File: config.mk
export PLATFORM = ihp-sg13g2
export DESIGN_NAME = pong_frame_engine_flat
export DESIGN_NICKNAME = d
export VERILOG_FILES = /design/src/rtl/pong_frame_engine_if.sv /design/src/rtl/pong_frame_engine.sv /design/src/flat_wrapper.sv
export SDC_FILE = /design/constraint.sdc
export NUM_CORES = 1
export LEC_CHECK = 0
export ABC_AREA = 1
export CAP_MARGIN = 5
export CORE_AREA = 20 20 241 156
export DETAILED_ROUTE_END_ITERATION = 10
export DIE_AREA = 0 0 261 176
export DONT_BUFFER_PORTS = 1
export SLEW_MARGIN = 20
export SYNTH_ARGS = -nofsm -noshare
export SYNTH_HDL_FRONTEND = slang
export SYNTH_SLANG_ARGS = --single-unit
File: constraint.sdc
create_clock -name clk -period 2.2 [get_ports clk]
set_clock_uncertainty 0.05 [all_clocks]
set_input_delay 0.22 -clock clk [delete_from_list [all_inputs] [get_ports clk]]
set_output_delay 0.22 -clock clk [all_outputs]
set_load 0.05 [all_outputs]
File: src/rtl/pong_frame_engine_if.sv
// pong_frame_engine_if: frame engine control inputs and game-state outputs
interface pong_frame_engine_if #(parameter int XW = 10, YW = 9, SW = 4);
  logic frame_tick, p1_up, p1_down, p2_up, p2_down, start;
  logic [XW-1:0] ball_x;
  logic [YW-1:0] ball_y, p1_y, p2_y;
  logic [SW-1:0] score1, score2;
  logic [1:0] state, winner;
  logic goal;
  modport master(
    output frame_tick, p1_up, p1_down, p2_up, p2_down, start,
    input ball_x, ball_y, p1_y, p2_y, score1, score2, state, goal, winner
  );
  modport slave(
    input frame_tick, p1_up, p1_down, p2_up, p2_down, start,
    output ball_x, ball_y, p1_y, p2_y, score1, score2, state, goal, winner
  );
endinterface

File: src/rtl/pong_frame_engine.sv
// pong_frame_engine: per-frame ball, paddle, score and match-state update for two-player pong
module pong_frame_engine #(
  parameter int WIDTH = 640, HEIGHT = 480, XW = 10, YW = 9,
  parameter int P1_X = 80, P2_X = 560, PAD_HW = 5, PAD_HH = 33,
  parameter int BALL_HW = 10, BALL_HH = 15, BALL_STEP = 2, PAD_STEP = 3,
  parameter int SERVE_FRAMES = 60, GOAL_FRAMES = 30, WIN_SCORE = 7, SW = 4
) (
  input logic clk,
  input logic reset,
  pong_frame_engine_if.slave bus
);
  localparam int NW = (XW > YW ? XW : YW) + 2;
  localparam int CW = $clog2((SERVE_FRAMES > GOAL_FRAMES ? SERVE_FRAMES : GOAL_FRAMES) + 1);
  typedef logic signed [NW-1:0] sn_t;
  typedef enum logic [1:0] {SERVE, PLAY, GOAL, OVER} state_t;
  // Edge tests are pre-folded so that x/y are compared directly against a limit
  localparam sn_t S_Z = '0;
  localparam sn_t S_BS = sn_t'(BALL_STEP);
  localparam sn_t S_PS = sn_t'(PAD_STEP);
  localparam sn_t S_PH = sn_t'(PAD_HH);
  localparam sn_t S_PMAX = sn_t'(HEIGHT - 1 - PAD_HH);
  localparam sn_t S_BHW = sn_t'(BALL_HW);
  localparam sn_t S_BHH = sn_t'(BALL_HH);
  localparam sn_t S_XMAX = sn_t'(WIDTH - 1 - BALL_HW);
  localparam sn_t S_YMAX = sn_t'(HEIGHT - 1 - BALL_HH);
  localparam sn_t S_P1L = sn_t'(P1_X + PAD_HW + BALL_HW);
  localparam sn_t S_P2L = sn_t'(P2_X - PAD_HW - BALL_HW);
  localparam sn_t S_HIT = sn_t'(PAD_HH + BALL_HH);
  localparam logic [XW-1:0] CX = XW'(WIDTH / 2);
  localparam logic [YW-1:0] CY = YW'(HEIGHT / 2);
  localparam logic [SW-1:0] WS = SW'(WIN_SCORE);
  state_t r_state, n_state;
  logic [XW-1:0] r_bx, n_bx;
  logic [YW-1:0] r_by, n_by, r_p1, n_p1, r_p2, n_p2;
  logic [SW-1:0] r_s1, n_s1, r_s2, n_s2;
  logic [CW-1:0] r_cnt, n_cnt;
  logic [1:0] r_win, n_win;
  logic r_dx, n_dx, r_dy, n_dy, r_goal, n_goal;
  sn_t w_x, w_y, w_nx, w_ny, w_d1, w_d2;
  logic w_hit1, w_hit2, w_last_serve, w_last_goal, w_over;
  function automatic logic [YW-1:0] pad_nxt(input logic [YW-1:0] y, input logic up, input logic dn);
    sn_t v;
    v = sn_t'(y) + (up && !dn ? -S_PS : dn && !up ? S_PS : S_Z);
    return v < S_PH ? YW'(S_PH) : v > S_PMAX ? YW'(S_PMAX) : YW'(v);
  endfunction
  assign w_x = sn_t'(r_bx);
  assign w_y = sn_t'(r_by);
  assign w_nx = r_dx ? w_x + S_BS : w_x - S_BS;
  assign w_ny = r_dy ? w_y + S_BS : w_y - S_BS;
  assign w_d1 = w_y - sn_t'(r_p1);
  assign w_d2 = w_y - sn_t'(r_p2);
  assign w_hit1 = !r_dx && w_x > S_P1L && w_nx <= S_P1L && w_d1 <= S_HIT && w_d1 >= -S_HIT;
  assign w_hit2 = r_dx && w_x < S_P2L && w_nx >= S_P2L && w_d2 <= S_HIT && w_d2 >= -S_HIT;
  assign w_last_serve = r_cnt == CW'(SERVE_FRAMES - 1);
  assign w_last_goal = r_cnt == CW'(GOAL_FRAMES - 1);
  assign w_over = r_s1 == WS || r_s2 == WS;
  always_comb begin
    n_state = r_state;
    n_bx = r_bx;
    n_by = r_by;
    n_p1 = r_p1;
    n_p2 = r_p2;
    n_s1 = r_s1;
    n_s2 = r_s2;
    n_cnt = r_cnt;
    n_win = r_win;
    n_dx = r_dx;
    n_dy = r_dy;
    n_goal = 1'b0;
    if (r_state == OVER) begin
      if (bus.start) begin
        n_s1 = '0;
        n_s2 = '0;
        n_win = 2'd0;
        n_dx = 1'b1;
        n_dy = 1'b1;
        n_bx = CX;
        n_by = CY;
        n_state = SERVE;
      end
    end else if (bus.frame_tick) begin
      n_p1 = pad_nxt(r_p1, bus.p1_up, bus.p1_down);
      n_p2 = pad_nxt(r_p2, bus.p2_up, bus.p2_down);
      if (r_state == SERVE) begin
        n_cnt = w_last_serve ? '0 : r_cnt + 1'b1;
        n_state = w_last_serve ? PLAY : SERVE;
      end else if (r_state == GOAL) begin
        n_cnt = w_last_goal ? '0 : r_cnt + 1'b1;
        if (w_last_goal) begin
          n_bx = CX;
          n_by = CY;
          n_state = w_over ? OVER : SERVE;
          n_win = !w_over ? 2'd0 : r_s1 == WS ? 2'd1 : 2'd2;
        end
      end else begin
        n_by = w_ny <= S_BHH ? YW'(S_BHH) : w_ny >= S_YMAX ? YW'(S_YMAX) : YW'(w_ny);
        n_dy = w_ny <= S_BHH ? 1'b1 : w_ny >= S_YMAX ? 1'b0 : r_dy;
        // A goal tick leaves x where it was; the ball freezes there through GOAL
        if (w_hit1) begin
          n_bx = XW'(S_P1L + 1);
          n_dx = 1'b1;
        end else if (w_hit2) begin
          n_bx = XW'(S_P2L - 1);
          n_dx = 1'b0;
        end else if (w_nx <= S_BHW) begin
          n_s2 = r_s2 == WS ? r_s2 : r_s2 + 1'b1;
          n_dx = 1'b1;
          n_goal = 1'b1;
          n_state = GOAL;
        end else if (w_nx >= S_XMAX) begin
          n_s1 = r_s1 == WS ? r_s1 : r_s1 + 1'b1;
          n_dx = 1'b0;
          n_goal = 1'b1;
          n_state = GOAL;
        end else begin
          n_bx = XW'(w_nx);
        end
      end
    end
  end
  always_ff @(posedge clk or negedge reset)
    if (!reset) begin
      r_state <= SERVE;
      r_bx <= CX;
      r_by <= CY;
      r_p1 <= CY;
      r_p2 <= CY;
      r_s1 <= '0;
      r_s2 <= '0;
      r_cnt <= '0;
      r_win <= 2'd0;
      r_dx <= 1'b1;
      r_dy <= 1'b1;
      r_goal <= 1'b0;
    end else begin
      r_state <= n_state;
      r_bx <= n_bx;
      r_by <= n_by;
      r_p1 <= n_p1;
      r_p2 <= n_p2;
      r_s1 <= n_s1;
      r_s2 <= n_s2;
      r_cnt <= n_cnt;
      r_win <= n_win;
      r_dx <= n_dx;
      r_dy <= n_dy;
      r_goal <= n_goal;
    end
  assign bus.ball_x = r_bx;
  assign bus.ball_y = r_by;
  assign bus.p1_y = r_p1;
  assign bus.p2_y = r_p2;
  assign bus.score1 = r_s1;
  assign bus.score2 = r_s2;
  assign bus.state = r_state;
  assign bus.goal = r_goal;
  assign bus.winner = r_win;
endmodule

File: src/flat_wrapper.sv
// flat-port wrapper written by rule: the top's interface ports become plain ports
module pong_frame_engine_flat 
#(
  parameter int WIDTH = 640, HEIGHT = 480, XW = 10, YW = 9,
  parameter int P1_X = 80, P2_X = 560, PAD_HW = 5, PAD_HH = 33,
  parameter int BALL_HW = 10, BALL_HH = 15, BALL_STEP = 2, PAD_STEP = 3,
  parameter int SERVE_FRAMES = 60, GOAL_FRAMES = 30, WIN_SCORE = 7, SW = 4
)
  (clk, reset, bus_frame_tick, bus_p1_up, bus_p1_down, bus_p2_up, bus_p2_down, bus_start, bus_ball_x, bus_ball_y, bus_p1_y, bus_p2_y, bus_score1, bus_score2, bus_state, bus_goal, bus_winner);
  pong_frame_engine_if #(.XW(XW), .YW(YW), .SW(SW)) bus_i ();
  input logic clk;
  input logic reset;
  input wire logic [$bits(bus_i.frame_tick)-1:0] bus_frame_tick;
  input wire logic [$bits(bus_i.p1_up)-1:0] bus_p1_up;
  input wire logic [$bits(bus_i.p1_down)-1:0] bus_p1_down;
  input wire logic [$bits(bus_i.p2_up)-1:0] bus_p2_up;
  input wire logic [$bits(bus_i.p2_down)-1:0] bus_p2_down;
  input wire logic [$bits(bus_i.start)-1:0] bus_start;
  output wire logic [$bits(bus_i.ball_x)-1:0] bus_ball_x;
  output wire logic [$bits(bus_i.ball_y)-1:0] bus_ball_y;
  output wire logic [$bits(bus_i.p1_y)-1:0] bus_p1_y;
  output wire logic [$bits(bus_i.p2_y)-1:0] bus_p2_y;
  output wire logic [$bits(bus_i.score1)-1:0] bus_score1;
  output wire logic [$bits(bus_i.score2)-1:0] bus_score2;
  output wire logic [$bits(bus_i.state)-1:0] bus_state;
  output wire logic [$bits(bus_i.goal)-1:0] bus_goal;
  output wire logic [$bits(bus_i.winner)-1:0] bus_winner;
  assign bus_i.frame_tick = bus_frame_tick;
  assign bus_i.p1_up = bus_p1_up;
  assign bus_i.p1_down = bus_p1_down;
  assign bus_i.p2_up = bus_p2_up;
  assign bus_i.p2_down = bus_p2_down;
  assign bus_i.start = bus_start;
  assign bus_ball_x = bus_i.ball_x;
  assign bus_ball_y = bus_i.ball_y;
  assign bus_p1_y = bus_i.p1_y;
  assign bus_p2_y = bus_i.p2_y;
  assign bus_score1 = bus_i.score1;
  assign bus_score2 = bus_i.score2;
  assign bus_state = bus_i.state;
  assign bus_goal = bus_i.goal;
  assign bus_winner = bus_i.winner;
  pong_frame_engine #(.WIDTH(WIDTH), .HEIGHT(HEIGHT), .XW(XW), .YW(YW), .P1_X(P1_X), .P2_X(P2_X), .PAD_HW(PAD_HW), .PAD_HH(PAD_HH), .BALL_HW(BALL_HW), .BALL_HH(BALL_HH), .BALL_STEP(BALL_STEP), .PAD_STEP(PAD_STEP), .SERVE_FRAMES(SERVE_FRAMES), .GOAL_FRAMES(GOAL_FRAMES), .WIN_SCORE(WIN_SCORE), .SW(SW)) u_core (.clk(clk), .reset(reset), .bus(bus_i));
endmodule
; After elaboration in Yosys (flattened, before gate mapping)
; Index checks and enable logic that the tools add are counted.
; Widths: inputs -> output; s select.
[totals]
in_bits = 8
ram_bits = 0
mem_bits_ro = 0
n_memories = 0
register_bits = 58
latch_bits = 0
[op_classes]
div_mod_pow = 0
mul = 0
n_reduce_logical = 38
eq_ne = 20
n_bitwise = 1
muxes = 92
shifts = 0
addsub = 11
order_cmp = 16
[ops]
columns = cell, count
row1 = $mux 9, 12
row2 = $mux 10, 10
row3 = $mux 4, 18
row4 = $mux 12, 4
row5 = $mux 2, 20
row6 = $add 10x12->12, 2
row7 = $ge 12x11->1 const B, 2
row8 = $ge 12x7->1 const B, 2
row9 = $gt 12x10->1 const B, 2
row10 = $le 12x5->1 const B, 2
row11 = $le 12x7->1 const B, 2
row12 = $lt 12x7->1 const B, 2
row13 = $mux 1, 24
row14 = $mux 6, 4
row15 = $sub 9x9->10, 2
row16 = $reduce_and 5->1, 3
row17 = $ge 12x10->1 const B, 1
row18 = $le 12x8->1 const B, 1
row19 = $logic_and 1x1->1, 12
row20 = $reduce_and 6->1, 2
row21 = $reduce_bool 2->1, 6
row22 = $add 10x2->11 const B, 1
row23 = $sub 10x2->11 const B, 1
row24 = $add 9x2->10 const B, 1
row25 = other kinds (26), 42

; Depth between registers and ports, before layout
; Gate-level depths: netlist (run 1).
[logic_depth]
ltp_word = 12
mapped_depth = 22
ltp_nobuf = 21

; Worst setup path before layout (run 1)
; No wires, ideal clock.
[synth_timing]
path_kind = register to register
from = reg u_core.r_bx[1], in the netlist u_core.bus.ball_x[1]
to = reg u_core.r_s2[2], in the netlist u_core.bus.score2[2]
path_slack_ps = 241
period_less_slack_ps = 1959
n_path_buf = 1
t_arrival_ps = 1780
setup_time_ps = 129
path_stages_with_launch = 18
path_cell_list = dfrbpq_1 -> buf_16 -> nor2_2 -> nand3_1 -> nor2_2 -> nand3_1 -> o21ai_1 -> xnor2_1 -> nor2_1 -> nand2_2 -> nor3_2 -> nor2_2 -> nand2_1 -> inv_1 -> nor3_2 -> nand2_1 -> or3_1 -> o21ai_1
[synth_via]
elab_chain_cells = 8
[synth_lines]
columns = item, line_no
row1 = start: declaration, pong_frame_engine.sv:33  ; logic [XW-1:0] r_bx, n_bx;
row2 = start signal: assignment, pong_frame_engine.sv:137  ; r_bx <= n_bx;
row3 = $sub 10x2->11 or $add 10x2->11 (tied branches), pong_frame_engine.sv:48  ; assign w_nx = r_dx ? w_x + S_BS : w_x - S_BS;
row4 = $mux 12, pong_frame_engine.sv:48
row5 = $le 12x8->1 or $ge 12x11->1 (tied branches), "pong_frame_engine.sv:52, pong_frame_engine.sv:53"
row6 = $logic_and 1x1->1 (on tied branches) (3 in a row), "pong_frame_engine.sv:52, pong_frame_engine.sv:53"
row7 = $ne 2x2->1 (no line), --
row8 = $reduce_and 8->1 (no line) (*), --
row9 = end signal: assignment, pong_frame_engine.sv:142  ; r_s2 <= n_s2;
row10 = end: declaration, pong_frame_engine.sv:35  ; logic [SW-1:0] r_s1, n_s1, r_s2, n_s2;
; Mark *: on every way between the ends. The rest lies on a longest branch, timed or not.
; A chain may end at the register's enable or synchronous reset.

; Worst setup path in the final report (run 1)
[layout_timing]
from = reg u_core.r_bx[2], in the netlist u_core.bus.ball_x[2]
to = reg u_core.r_s2[2], in the netlist u_core.bus.score2[2]
; Same word-level chain as after synthesis.

==> summary.txt, run 1 <==
Setup path
  – WP data arrival: 2.10 ns
  – Crit path launch: u_core.bus.ball_x[2]
  – CP endpoint kind: flip-flop
  – Crit path required time: 2.31 ns
  – Reg2Reg Launch Point: u_core.bus.ball_x[2]
  – R2r setup slk: 0.21 ns
  – Crit Path Max Fanout: 3
  – Crit Path Class: flip-flop to flip-flop
  – Startpoint class of the critical path: flip-flop

Timing
  – Worst-margin pin slew: 0.3959 ns
  – Slew margin rel.: 0.8421
  – Period utilization: 0.9035
  – Worst Setup Slack, final: 0.2123 ns
  – Setup violations, final: 0
  – Final min period: 1.988 ns
  – RSZ-0062 raised after global routing: no
  – Setup TNS after final layout: 0 ns
  – Highest Clock Rate: 503.1 MHz
  – Slew Viols, Final: 0
  – Hold Vio Cnt, Final: 25
  – Hold Worst Slack: -0.01467 ns
  – Pins over their fanout limit: 1

Place
  – Port buffer count: 0
  – Final GP Congestion: 0.4839
  – Worst slack, placed: 0.1745 ns
  – DP Area: 8803 µm²
  – Final HPWL DP: 15,300 µm

Floorplan
  – Initial Utilization: 0.2972
  – Die width: 261 µm
  – Die area: 45,940 µm²
  – Die H: 176 µm
  – # rows: 35
  – CORE AREA: 29,210 µm²
  – Top Ports: 58
  – # Taps: 0

Route
  – DRT Wirelength: 18,930 µm
  – Vias: 4,636
  – Starting DRT DRC Count: 182
  – WL/cell: 23.49 µm
  – Number of nets still failing antenna checks after routing: 0
  – Initial DRT Pass Iterations: 4
  – Post-DR vias/cell: 5.752
  – DRC errors left: 0

GRT
  – GR Overflow Total: 0
  – Overall Global Routing Usage: 0.05513
  – Number of global-route vias before repair: 4,732
  – Initial antenna violation count: 0
  – First-pass GRT wire length: 29,280 µm
  – Largest net degree at the start of global routing: 58

Layout
  – Fraction of layout cells with a size suffix above 1: 0.06700
  – Cell area after layout: 9627 µm²
  – Area growth, synth to finish: 10.89%
  – Antenna Cells: 0
  – # nets final: 809

Clock tree
  – CTS Sinks: 57
  – Max Buffers Root-to-Sink: 2
  – H-tree Lvls: 4
  – Worst-Skew Late Latency: 0.29 ns
  – CTS Hold Buffers Added: 0
  – CTS tree: done
  – CTS buffer count: 17
  – Clock-pin transition on the worst setup and hold timing paths: 0.03 ns
  – Clock root cell: buf_8

Yosys
  – Synth Instances: 754
  – Register area share after synthesis: 0.3216
  – Synth Flop Type: dfrbpq_1
  – FF+latch count, synth: 57
  – Synth Net Count: 762
  – Post-Syn Area: 8682 µm²
  – Synth cell types: 35
  – Mapped Avg Cell Area: 11.51 µm²
  – Ys Warns: 1

Run status
  – Outcome: finished, violations left
  – Violated checks: hold timing, fanout limit

Power and ir drop
  – P_leak: 1266 nW
  – VDD IR max: 8.850 mV
  – PwrDens: 733.4 nW/µm²

Min path
  – Worst Hold Class: primary input to async pin

Job
  – Max Cap Violations: 0
## metal layers
metal | track usage | up-vias | wire, µm | share of wire
Metal4 | 0 | 2 | 223 | 0.012
Metal3 | 0.1101 | 73 | 10270 | 0.54
Metal1 | - | 2515 | - | -
Metal2 | 0.1096 | 2046 | 8414 | 0.44
Metal5 | 0 | - | 20 | 0.0011
## cells in the mapped netlist (9+ instances only)
cell type	instances	area, µm²
o21ai_1	37	335.7
xnor2_1	33	479.0
nor3_1	19	172.4
a21oi_1	32	290.3
nor2b_1	12	108.9
nor2_2	11	119.8
nand3_1	55	499.0
a22oi_1	12	130.2
nand2b_1	13	117.9
nand2_1	168	1219
nand3b_1	10	127.0
inv_1	110	598.8
xor2_1	9	130.6
dfrbpq_1	57	2792
buf_1	13	94.35
nor2_1	106	769.3
nand2_2	12	130.6
## timing repair
action                                 CTS  global route
setup buffers                            0             4
endpoints found under the hold margin    0             0
resized for setup                        0             2
setup endpoints to repair                0             6
## cells by family (layout without fill, tap and decap cells)
logic type | after synthesis | after routing | share of synthesized area
other | 1 | 1 | 0.0008360
and+or+nand+nor | 428 | 428 | 0.4059
AOI/OAI and AO/OA | 91 | 91 | 0.1024
xor gates and xnor gates | 42 | 42 | 0.07022
buffers and inverters | 134 | 186 | 0.09697
muxes | 1 | 1 | 0.002090
DFF | 57 | 57 | 0.3216
## where the power goes
part,switching (mW),total [mW],internal (mW)
logic,2.22,3.33,1.12
clock network,0.417,1.51,1.10
registers,0.300,2.22,1.92
## registers in the layout, indices dropped and copies added, names as in the netlist
name,cells
u_core.bus.ball_x,9
u_core.bus.ball_y,9
u_core.bus.goal,1
u_core.bus.p1_y,9
u_core.bus.p2_y,9
u_core.bus.score1,4
u_core.bus.score2,4
u_core.bus.state,2
u_core.bus.winner,2
u_core.r_cnt,6
u_core.r_dx,1
u_core.r_dy,1
## critical path, stage by stage (launching register included)
cell	delay (ns)
dfrbpq_1	0.20
nand2_2	0.08
nor2_2	0.08
nand3_1	0.14
nor2_1	0.10
nand2_1	0.10
o21ai_1	0.07
xnor2_1	0.10
nor2_1	0.18
nand2_2	0.10
nor3_2	0.09
nor2_2	0.06
nand2_1	0.04
inv_1	0.08
nor3_2	0.11
nand2_1	0.09
or3_1	0.14
o21ai_1	0.04
## stage by stage
step           instances  utilization  power, mW
5_1_grt              806       0.3296      7.567
3_5_place_dp         778       0.3014      5.499
2_1_floorplan        754            -      4.804
6_report             806       0.3296      7.061
4_1_cts              802       0.3283      7.054
3_3_place_gp         778       0.3014      5.465
## cells in the final DEF, fill, tap and decap left out, types with 13 or more instances in the layout
cell	instances
a21oi_1	32
buf_1	47
buf_16	16
dfrbpq_1	57
inv_1	117
nand2_1	167
nand2_2	13
nand2b_1	13
nand3_1	55
nor2_1	105
nor3_1	19
o21ai_1	37
xnor2_1	33
## final cells by class
class / instances / area (µm²)
Fill cell: 1973 / 19580
Multi-Input combinational cell: 562 / 5048
Sequential cell: 57 / 2792
Clock inverter: 7 / 38.10
Clock buffer: 17 / 749.3
Tie cell: 1 / 7.258
Timing Repair Buffer: 48 / 364.7
Inverter: 114 / 627.8
## path summary, 6_finish.rpt
path,cells after the start,endpoint
min in group clk,3,u_core.bus.score1[1]
min,0,u_core.bus.p2_y[1]
max,17,u_core.bus.score2[2]
max in group asynchronous,0,u_core.r_cnt[2]
max reg2reg,17,u_core.bus.score2[2]
min reg2reg,2,u_core.r_cnt[1]
(Power assumes the default switching activity.)
==> inputs of run 2 (changes only) <==
Settings changed: ABC_AREA 1 to default, CORE_AREA 20 20 241 156 to 20 20 256 165, DIE_AREA 0 0 261 176 to 0 0 276 185, GPL_TIMING_DRIVEN from default to 0.
==> summary.txt, run 2 <==
Run status
  – Outcome: finished, violations left (unchanged)
  – Violated checks: hold timing, fanout limit, setup timing (was hold timing, fanout limit)

Floorplan
  – Top Ports: 58 (unchanged)
  – Die H: 185 µm (was 176 µm)
  – Die width: 276 µm (was 261 µm)
  – Die area: 51,060 µm² (was 45,940 µm²)
  – Initial Utilization: 0.3007 (was 0.2972)
  – CORE AREA: 32,960 µm² (was 29,210 µm²)
  – # Taps: 0 (unchanged)
  – # rows: 37 (was 35)

Yosys
  – Synth Net Count: 817 (was 762)
  – Top cells by instance count after synthesis: o21ai_1 (118), nand2_1 (79), nor2_1 (64), a21oi_1 (63), dfrbpq_1 (57) (was nand2_1 (168), inv_1 (110), nor2_1 (106), dfrbpq_1 (57), nand3_1 (55))
  – Synth cell types: 39 (was 35)
  – Synth area leader: dfrbpq_1 (unchanged)
  – Ys Warns: 1 (unchanged)
  – Synth Flop Type: dfrbpq_1 (unchanged)
  – Post-Syn Area: 9912 µm² (was 8682 µm²)
  – Largest cells by area after synthesis: dfrbpq_1 (28%), o21ai_1 (11%), nand2_1 (5.8%) (was dfrbpq_1 (32%), nand2_1 (14%), nor2_1 (8.9%))
  – Synth top area share: 0.2817 (was 0.3216)
  – Mapped Avg Cell Area: 12.25 µm² (was 11.51 µm²)
  – FF+latch count, synth: 57 (unchanged)
  – Synth Instances: 809 (was 754)
  – Count leader, synth: o21ai_1 (was nand2_1)
  – Register area share after synthesis: 0.2817 (was 0.3216)

GRT
  – Largest net degree at the start of global routing: 58 (unchanged)
  – Initial antenna violation count: 0 (unchanged)
  – Overall Global Routing Usage: 0.06682 (was 0.05513)
  – First-pass GRT wire length: 39,980 µm (was 29,280 µm)
  – GR Overflow Total: 0 (unchanged)
  – Number of global-route vias before repair: 6,235 (was 4,732)

Route
  – DRT Wirelength: 26,350 µm (was 18,930 µm)
  – DRC errors left: 0 (unchanged)
  – Highest routed layer: Metal5 (unchanged)
  – WL/cell: 28.43 µm (was 23.49 µm)
  – Starting DRT DRC Count: 306 (was 182)
  – Number of nets still failing antenna checks after routing: 0 (unchanged)
  – DRT Metal2 WL: 11,050 µm (was 8414 µm)
  – Post-DR vias/cell: 6.723 (was 5.752)
  – Metal3 routed WL: 14,150 µm (was 10,270 µm)
  – Initial DRT Pass Iterations: 4 (unchanged)
  – Metal4 wire len: 1029 µm (was 223 µm)
  – Vias: 6,232 (was 4,636)

Timing
  – Setup violations, final: 10 (was 0)
  – Final min period: 2.265 ns (was 1.988 ns)
  – Pins over their fanout limit: 1 (unchanged)
  – Worst Setup Slack, final: -0.06512 ns (was 0.2123 ns)
  – Hold Vio Cnt, Final: 19 (was 25)
  – Slew margin rel.: 0.8384 (was 0.8421)
  – Slew Viols, Final: 0 (unchanged)
  – Period utilization: 1.030 (was 0.9035)
  – Highest Clock Rate: 441.5 MHz (was 503.1 MHz)
  – Hold Worst Slack: -0.01884 ns (was -0.01467 ns)
  – RSZ-0062 raised after global routing: yes (was no)
  – Worst-margin pin slew: 0.4053 ns (was 0.3959 ns)
  – Setup TNS after final layout: -0.3542 ns (was 0 ns)

Layout
  – # nets final: 922 (was 809)
  – Antenna Cells: 0 (unchanged)
  – Fraction of layout cells with a size suffix above 1: 0.1187 (was 0.06700)
  – Area growth, synth to finish: 18.82% (was 10.89%)
  – Layout Cells excl Fill: 927 (was 806)
  – Most common cell after layout, fill and taps aside: buf_1 (was nand2_1)
  – Commonest cells after routing, fill and taps aside: buf_1 (124), o21ai_1 (118), nand2_1 (77) (was nand2_1 (167), inv_1 (117), nor2_1 (105))

Power and ir drop
  – Net Sw Frac: 0.3633 (was 0.4152)
  – Combinational Power Share: 0.374 (was 0.472)
  – Flop pwr share: 0.341 (was 0.314)
  – VDD IR max: 17.27 mV (was 8.850 mV)
  – Sw power: 2.050 mW (was 2.931 mW)
  – P_leak: 1385 nW (was 1266 nW)
  – Clock Power Share: 0.286 (was 0.214)
  – Int Power: 3.591 mW (was 4.128 mW)
  – PwrDens: 479.1 nW/µm² (was 733.4 nW/µm²)

Clock tree
  – CTS tree: done (unchanged)
  – Worst-Skew Late Latency: 0.30 ns (was 0.29 ns)
  – Max Buffers Root-to-Sink: 2 (unchanged)
  – CTS Hold Buffers Added: 0 (unchanged)
  – Clock root cell: buf_8 (unchanged)
  – Clock-pin transition on the worst setup and hold timing paths: 0.03 ns (about the same)
  – CTS buffer count: 17 (unchanged)
  – H-tree Lvls: 4 (unchanged)
  – CTS Sinks: 57 (unchanged)

Setup path
  – WP data arrival: 2.38 ns (was 2.10 ns)
  – R2r setup slk: -0.07 ns (was 0.21 ns)
  – Reg2Reg Launch Point: u_core.bus.p2_y[1] (was u_core.bus.ball_x[2])
  – Crit Path Class: flip-flop to flip-flop (unchanged)
  – Crit Path Max Fanout: 7 (was 3)
  – FF-to-FF End: u_core.bus.ball_x[1] (was u_core.bus.score2[2])
  – Crit path required time: 2.32 ns (was 2.31 ns)
  – Startpoint class of the critical path: flip-flop (unchanged)
  – CP endpoint kind: flip-flop (unchanged)
  – Worst-case reg-to-reg path depth: 12 (was 17)

Place
  – Final GP Congestion: 0.4928 (was 0.4839)
  – Final HPWL DP: 19,730 µm (was 15,300 µm)
  – Placed Instances: 849 (was 778)
  – Port buffer count: 0 (unchanged)

Min path
  – Worst Hold Class: primary input to async pin (unchanged)

Job
  – Max Cap Violations: 0 (unchanged)
run 2: changes by cell type in the layout (fill, tap and decap cells not counted), sizes merged, moves of 12 or more:
| cell | delta |
|---|---|
| xnor2 | -22 |
| nor4 | +20 |
| o21ai | +81 |
| buf | +121 |
| a221oi | +21 |
| nand2b | +17 |
| inv | -69 |
| nand2 | -98 |
| a21o | +14 |
| and2 | +12 |
| nor2 | -53 |
| a21oi | +28 |
| nand3 | -23 |
run 2: cells by family (layout without fill, tap and decap cells):
| family | after synthesis | in the layout | share of synthesized area |
|---|---|---|---|
| muxes | 7 | 7 | 0.01300 |
| xor gates and xnor gates | 20 | 20 | 0.02929 |
| buffers and inverters | 120 | 238 | 0.09593 |
| and+or+nand+nor | 361 | 361 | 0.3341 |
| AOI/OAI and AO/OA | 243 | 243 | 0.2452 |
| DFF | 57 | 57 | 0.2817 |
| other | 1 | 1 | 0.0007323 |
run 2: per-stage QoR:
step | util | hold WS [ns] | power, mW | setup WS (ns) | instance area (µm²)
6_report | 0.3573 | -0.01884 | 5.643 | -0.06512 | 11780
5_1_grt | 0.3573 | 0.008395 | 5.905 | -0.2164 | 11780
4_1_cts | 0.3502 | 0.004856 | 5.584 | -0.03072 | 11540
3_5_place_dp | 0.3096 | 0.2328 | 3.826 | -0.6084 | 10200
3_3_place_gp | 0.3008 | 0.2335 | 3.727 | -0.2978 | 9914
2_1_floorplan | - | 0.2150 | 3.361 | 0.07657 | 9914
run 2: timing repair:
action / in CTS / in global routing
endpoints found under the hold margin: 0 / 0
pin swaps: 26 / 33
resized for setup: 49 / 26
setup endpoints to repair: 26 / 28
setup buffers: 28 / 23
run 2: worst max path at each step:
stage	slack, ns	depth (start not counted)	to	from
final	-0.07	12	u_core.bus.ball_x[1]	u_core.bus.p2_y[1]
after global routing	-0.22	15	u_core.r_dx	u_core.bus.ball_x[2]
after CTS	-0.03	17	u_core.bus.ball_x[4]	u_core.bus.ball_x[3]
after detailed placement	-0.61	15	u_core.bus.ball_x[4]	u_core.bus.ball_x[2]
after global placement	-0.30	13	u_core.bus.ball_x[4]	u_core.bus.ball_x[2]
after floorplan	0.08	11	u_core.bus.ball_x[4]	u_core.bus.ball_y[0]
run 2: power groups by stage:
stage	sequential [mW]	clock, mW	combinational, mW
final	1.92	1.61	2.11
after global routing	1.94	1.68	2.28
after CTS	1.92	1.63	2.03
after detailed placement	1.93	0	1.90
after global placement	1.92	0	1.80
after floorplan	1.89	0	1.47
run 2: worst max-delay path, cell delays in order, from the launching register on:
cell      delay, ns
dfrbpq_1       0.32
buf_2          0.20
inv_1          0.15
a21oi_1        0.20
a21o_1         0.19
nand4_1        0.14
a221oi_1       0.18
buf_2          0.13
nor3_1         0.06
o21ai_1        0.14
a221oi_1       0.09
or3_1          0.21
o21ai_1        0.10
run 2: area by class of cell:
class | count | area, µm²
Buffer | 72 | 718.5
Clock buffer | 25 | 807.4
Clock inverter | 7 | 38.10
Fill cell | 2163 | 21180
Inverter | 45 | 255.8
Multi-Input combinational cell | 631 | 6294
Sequential cell | 57 | 2820
Tie cell | 1 | 7.258
Timing Repair Buffer | 89 | 836.4
run 2: layer usage:
layer,vias to the layer above,GRT usage
Metal3,238,0.1353
Metal2,2895,0.1289
Metal1,3093,-
Metal5,-,0.001069
Metal4,6,0.0003445
==> inputs of run 3 (changes only) <==
Settings changed: ABC_AREA from default to 1, CORE_AREA 20 20 256 165 to 20 20 241 156, DIE_AREA 0 0 276 185 to 0 0 261 176.
==> summary.txt, run 3 (synthesis results as in run 1) <==
Route
  – Initial DRT Pass Iterations: 5 (was 4)
  – DRC errors left: 0 (unchanged)
  – Vias: 4,606 (was 6,232)
  – Starting DRT DRC Count: 160 (was 306)
  – Post-DR vias/cell: 5.715 (was 6.723)
  – DRT Wirelength: 19,070 µm (was 26,350 µm)
  – WL/cell: 23.66 µm (was 28.43 µm)
  – Number of nets still failing antenna checks after routing: 0 (unchanged)

Layout
  – Multi-input gate area: 5080 µm² (was 6294 µm²)
  – Antenna Cells: 0 (unchanged)
  – Fraction of layout cells with a size suffix above 1: 0.1228 (was 0.1187)
  – Final Core Density: 0.3352 (was 0.3573)
  – Register area: 2825 µm² (was 2820 µm²)
  – # nets final: 809 (was 922)
  – Commonest cells after routing, fill and taps aside: nand2_1 (164), inv_1 (111), nor2_1 (101) (was buf_1 (124), o21ai_1 (118), nand2_1 (77))
  – # fillers: 1,964 (was 2,163)
  – Area growth, synth to finish: 12.79% (was 18.82%)
  – Most common cell after layout, fill and taps aside: nand2_1 (was buf_1)
  – Layout Cells excl Fill: 806 (was 927)

Setup path
  – FF-to-FF End: u_core.r_dx (was u_core.bus.ball_x[1])
  – Worst-case reg-to-reg path depth: 17 (was 12)
  – Startpoint class of the critical path: flip-flop (unchanged)
  – Reg2Reg Launch Point: u_core.bus.ball_x[8] (was u_core.bus.p2_y[1])
  – Crit Path Max Fanout: 4 (was 7)
  – CP endpoint kind: flip-flop (unchanged)
  – Crit Path Class: flip-flop to flip-flop (unchanged)
  – R2r setup slk: 0.12 ns (was -0.07 ns)
  – Crit path required time: 2.32 ns (about the same)
  – WP data arrival: 2.21 ns (was 2.38 ns)

Place
  – Port buffer count: 0 (unchanged)
  – Worst slack, placed: -0.4003 ns (was -0.6084 ns)
  – Final HPWL DP: 15,530 µm (was 19,730 µm)
  – Placed Instances: 763 (was 849)
  – Final GP Congestion: 0.4852 (was 0.4928)

Floorplan
  – Die area: 45,940 µm² (was 51,060 µm²)
  – Die width: 261 µm (was 276 µm)
  – CORE AREA: 29,210 µm² (was 32,960 µm²)
  – # Taps: 0 (unchanged)
  – Top Ports: 58 (unchanged)
  – Initial Utilization: 0.2972 (was 0.3007)
  – # rows: 35 (was 37)
  – Die H: 176 µm (was 185 µm)

Timing
  – Worst-margin pin slew: 0.3481 ns (was 0.4053 ns)
  – Setup TNS after final layout: 0 ns (was -0.3542 ns)
  – Hold Vio Cnt, Final: 7 (was 19)
  – Slew margin rel.: 0.8612 (was 0.8384)
  – RSZ-0062 raised after global routing: yes (unchanged)
  – Final min period: 2.085 ns (was 2.265 ns)
  – Highest Clock Rate: 479.7 MHz (was 441.5 MHz)
  – Pins over their fanout limit: 1 (unchanged)
  – Slew Viols, Final: 0 (unchanged)
  – Setup violations, final: 0 (was 10)
  – Worst Setup Slack, final: 0.1151 ns (was -0.06512 ns)
  – Hold Worst Slack: -0.01306 ns (was -0.01884 ns)
  – Period utilization: 0.9477 (was 1.030)

Run status
  – Violated checks: hold timing, fanout limit (was hold timing, fanout limit, setup timing)
  – Outcome: finished, violations left (unchanged)

Clock tree
  – Worst-Skew Late Latency: 0.29 ns (was 0.30 ns)
  – CTS Sinks: 57 (unchanged)
  – CTS tree: done (unchanged)
  – H-tree Lvls: 4 (unchanged)
  – Clock root cell: buf_8 (unchanged)
  – CTS buffer count: 17 (unchanged)
  – Clock-pin transition on the worst setup and hold timing paths: 0.03 ns (about the same)
  – Max Buffers Root-to-Sink: 2 (unchanged)

GRT
  – First-pass GRT wire length: 29,910 µm (was 39,980 µm)
  – Number of global-route vias before repair: 4,736 (was 6,235)
  – GR Overflow Total: 0 (unchanged)
  – Initial antenna violation count: 0 (unchanged)
  – Largest net degree at the start of global routing: 58 (unchanged)
  – Overall Global Routing Usage: 0.05611 (was 0.06682)

Power and ir drop
  – Sw power: 2.924 mW (was 2.050 mW)
  – VDD IR max: 8.495 mV (was 17.27 mV)
  – Net Sw Frac: 0.4116 (was 0.3633)
  – PwrDens: 725.5 nW/µm² (was 479.1 nW/µm²)
  – Int Power: 4.180 mW (was 3.591 mW)
  – Clock Power Share: 0.213 (was 0.286)
  – Flop pwr share: 0.366 (was 0.341)
  – Combinational Power Share: 0.421 (was 0.374)
  – P_leak: 1258 nW (was 1385 nW)

Min path
  – Worst Hold Class: primary input to async pin (unchanged)

Job
  – Max Cap Violations: 0 (unchanged)
==> run 3: worst max path at each step <==
stage                                 to                  from  depth (start not counted)
floorplan           u_core.bus.score2[2]  u_core.bus.ball_x[1]                         17
global placement    u_core.bus.ball_y[4]   u_core.bus.state[0]                         11
detailed placement  u_core.bus.ball_x[8]   u_core.bus.state[0]                         15
CTS                 u_core.bus.ball_x[2]  u_core.bus.ball_y[0]                         16
global route        u_core.bus.score2[1]  u_core.bus.ball_x[1]                         18
finish                       u_core.r_dx  u_core.bus.ball_x[8]                         17
==> run 3: power by group through the flow <==
stage / Clock [mW] / Sequential, mW / Combinational, mW
finish: 1.51 / 2.60 / 2.99
global route: 1.58 / 2.67 / 3.35
CTS: 1.53 / 2.59 / 2.89
detailed placement: 0 / 2.59 / 2.85
global placement: 0 / 2.59 / 2.79
floorplan: 0 / 2.44 / 2.36
==> run 3: layer usage <==
layer,global-route usage,vias up,wire (µm)
Metal1,-,2517,-
Metal2,0.1157,2037,8775
Metal3,0.1088,50,10040
Metal4,0,2,237
Metal5,0,-,14
==> run 3: critical path, cell delays in order (launching register included) <==
cell	delay, ns
dfrbpq_1	0.24
inv_1	0.23
nor2_1	0.15
inv_1	0.08
nor4_2	0.18
nor3_1	0.07
nor3_1	0.13
nand2b_1	0.15
buf_1	0.11
nand2_2	0.05
nand2_2	0.07
buf_1	0.08
nor2_1	0.08
nor2b_1	0.12
nand2_1	0.05
nand2_1	0.04
nand2_1	0.05
nand2_1	0.03
==> run 3: metrics by stage <==
step           power (mW)  hold WS, ns  instance area (µm²)
3_3_place_gp        5.383       0.2540                 8682
5_1_grt             7.597      0.02815                 9792
6_report            7.105     -0.01306                 9792
3_5_place_dp        5.448       0.2585                 8747
4_1_cts             7.013      0.02166                 9584
2_1_floorplan       4.804       0.2408                 8682
==> run 3: cell type report <==
| type | instances | share of cell area |
|---|---|---|
| Multi-Input combinational cell | 562 | 0.5188 |
| Sequential cell | 57 | 0.2885 |
| Clock buffer | 17 | 0.07652 |
| Inverter | 114 | 0.06559 |
| Timing Repair Buffer | 28 | 0.02372 |
| Buffer | 20 | 0.02223 |
| Clock inverter | 7 | 0.003891 |
| Tie cell | 1 | 0.0007412 |
==> run 3: timing repair <==
| action | CTS | global route |
|---|---|---|
| pin swaps | 1 | 16 |
| setup buffers | 2 | 17 |
| gates resized for setup | 13 | 31 |
| hold buffers | 0 | 0 |
| setup endpoints to repair | 24 | 41 |
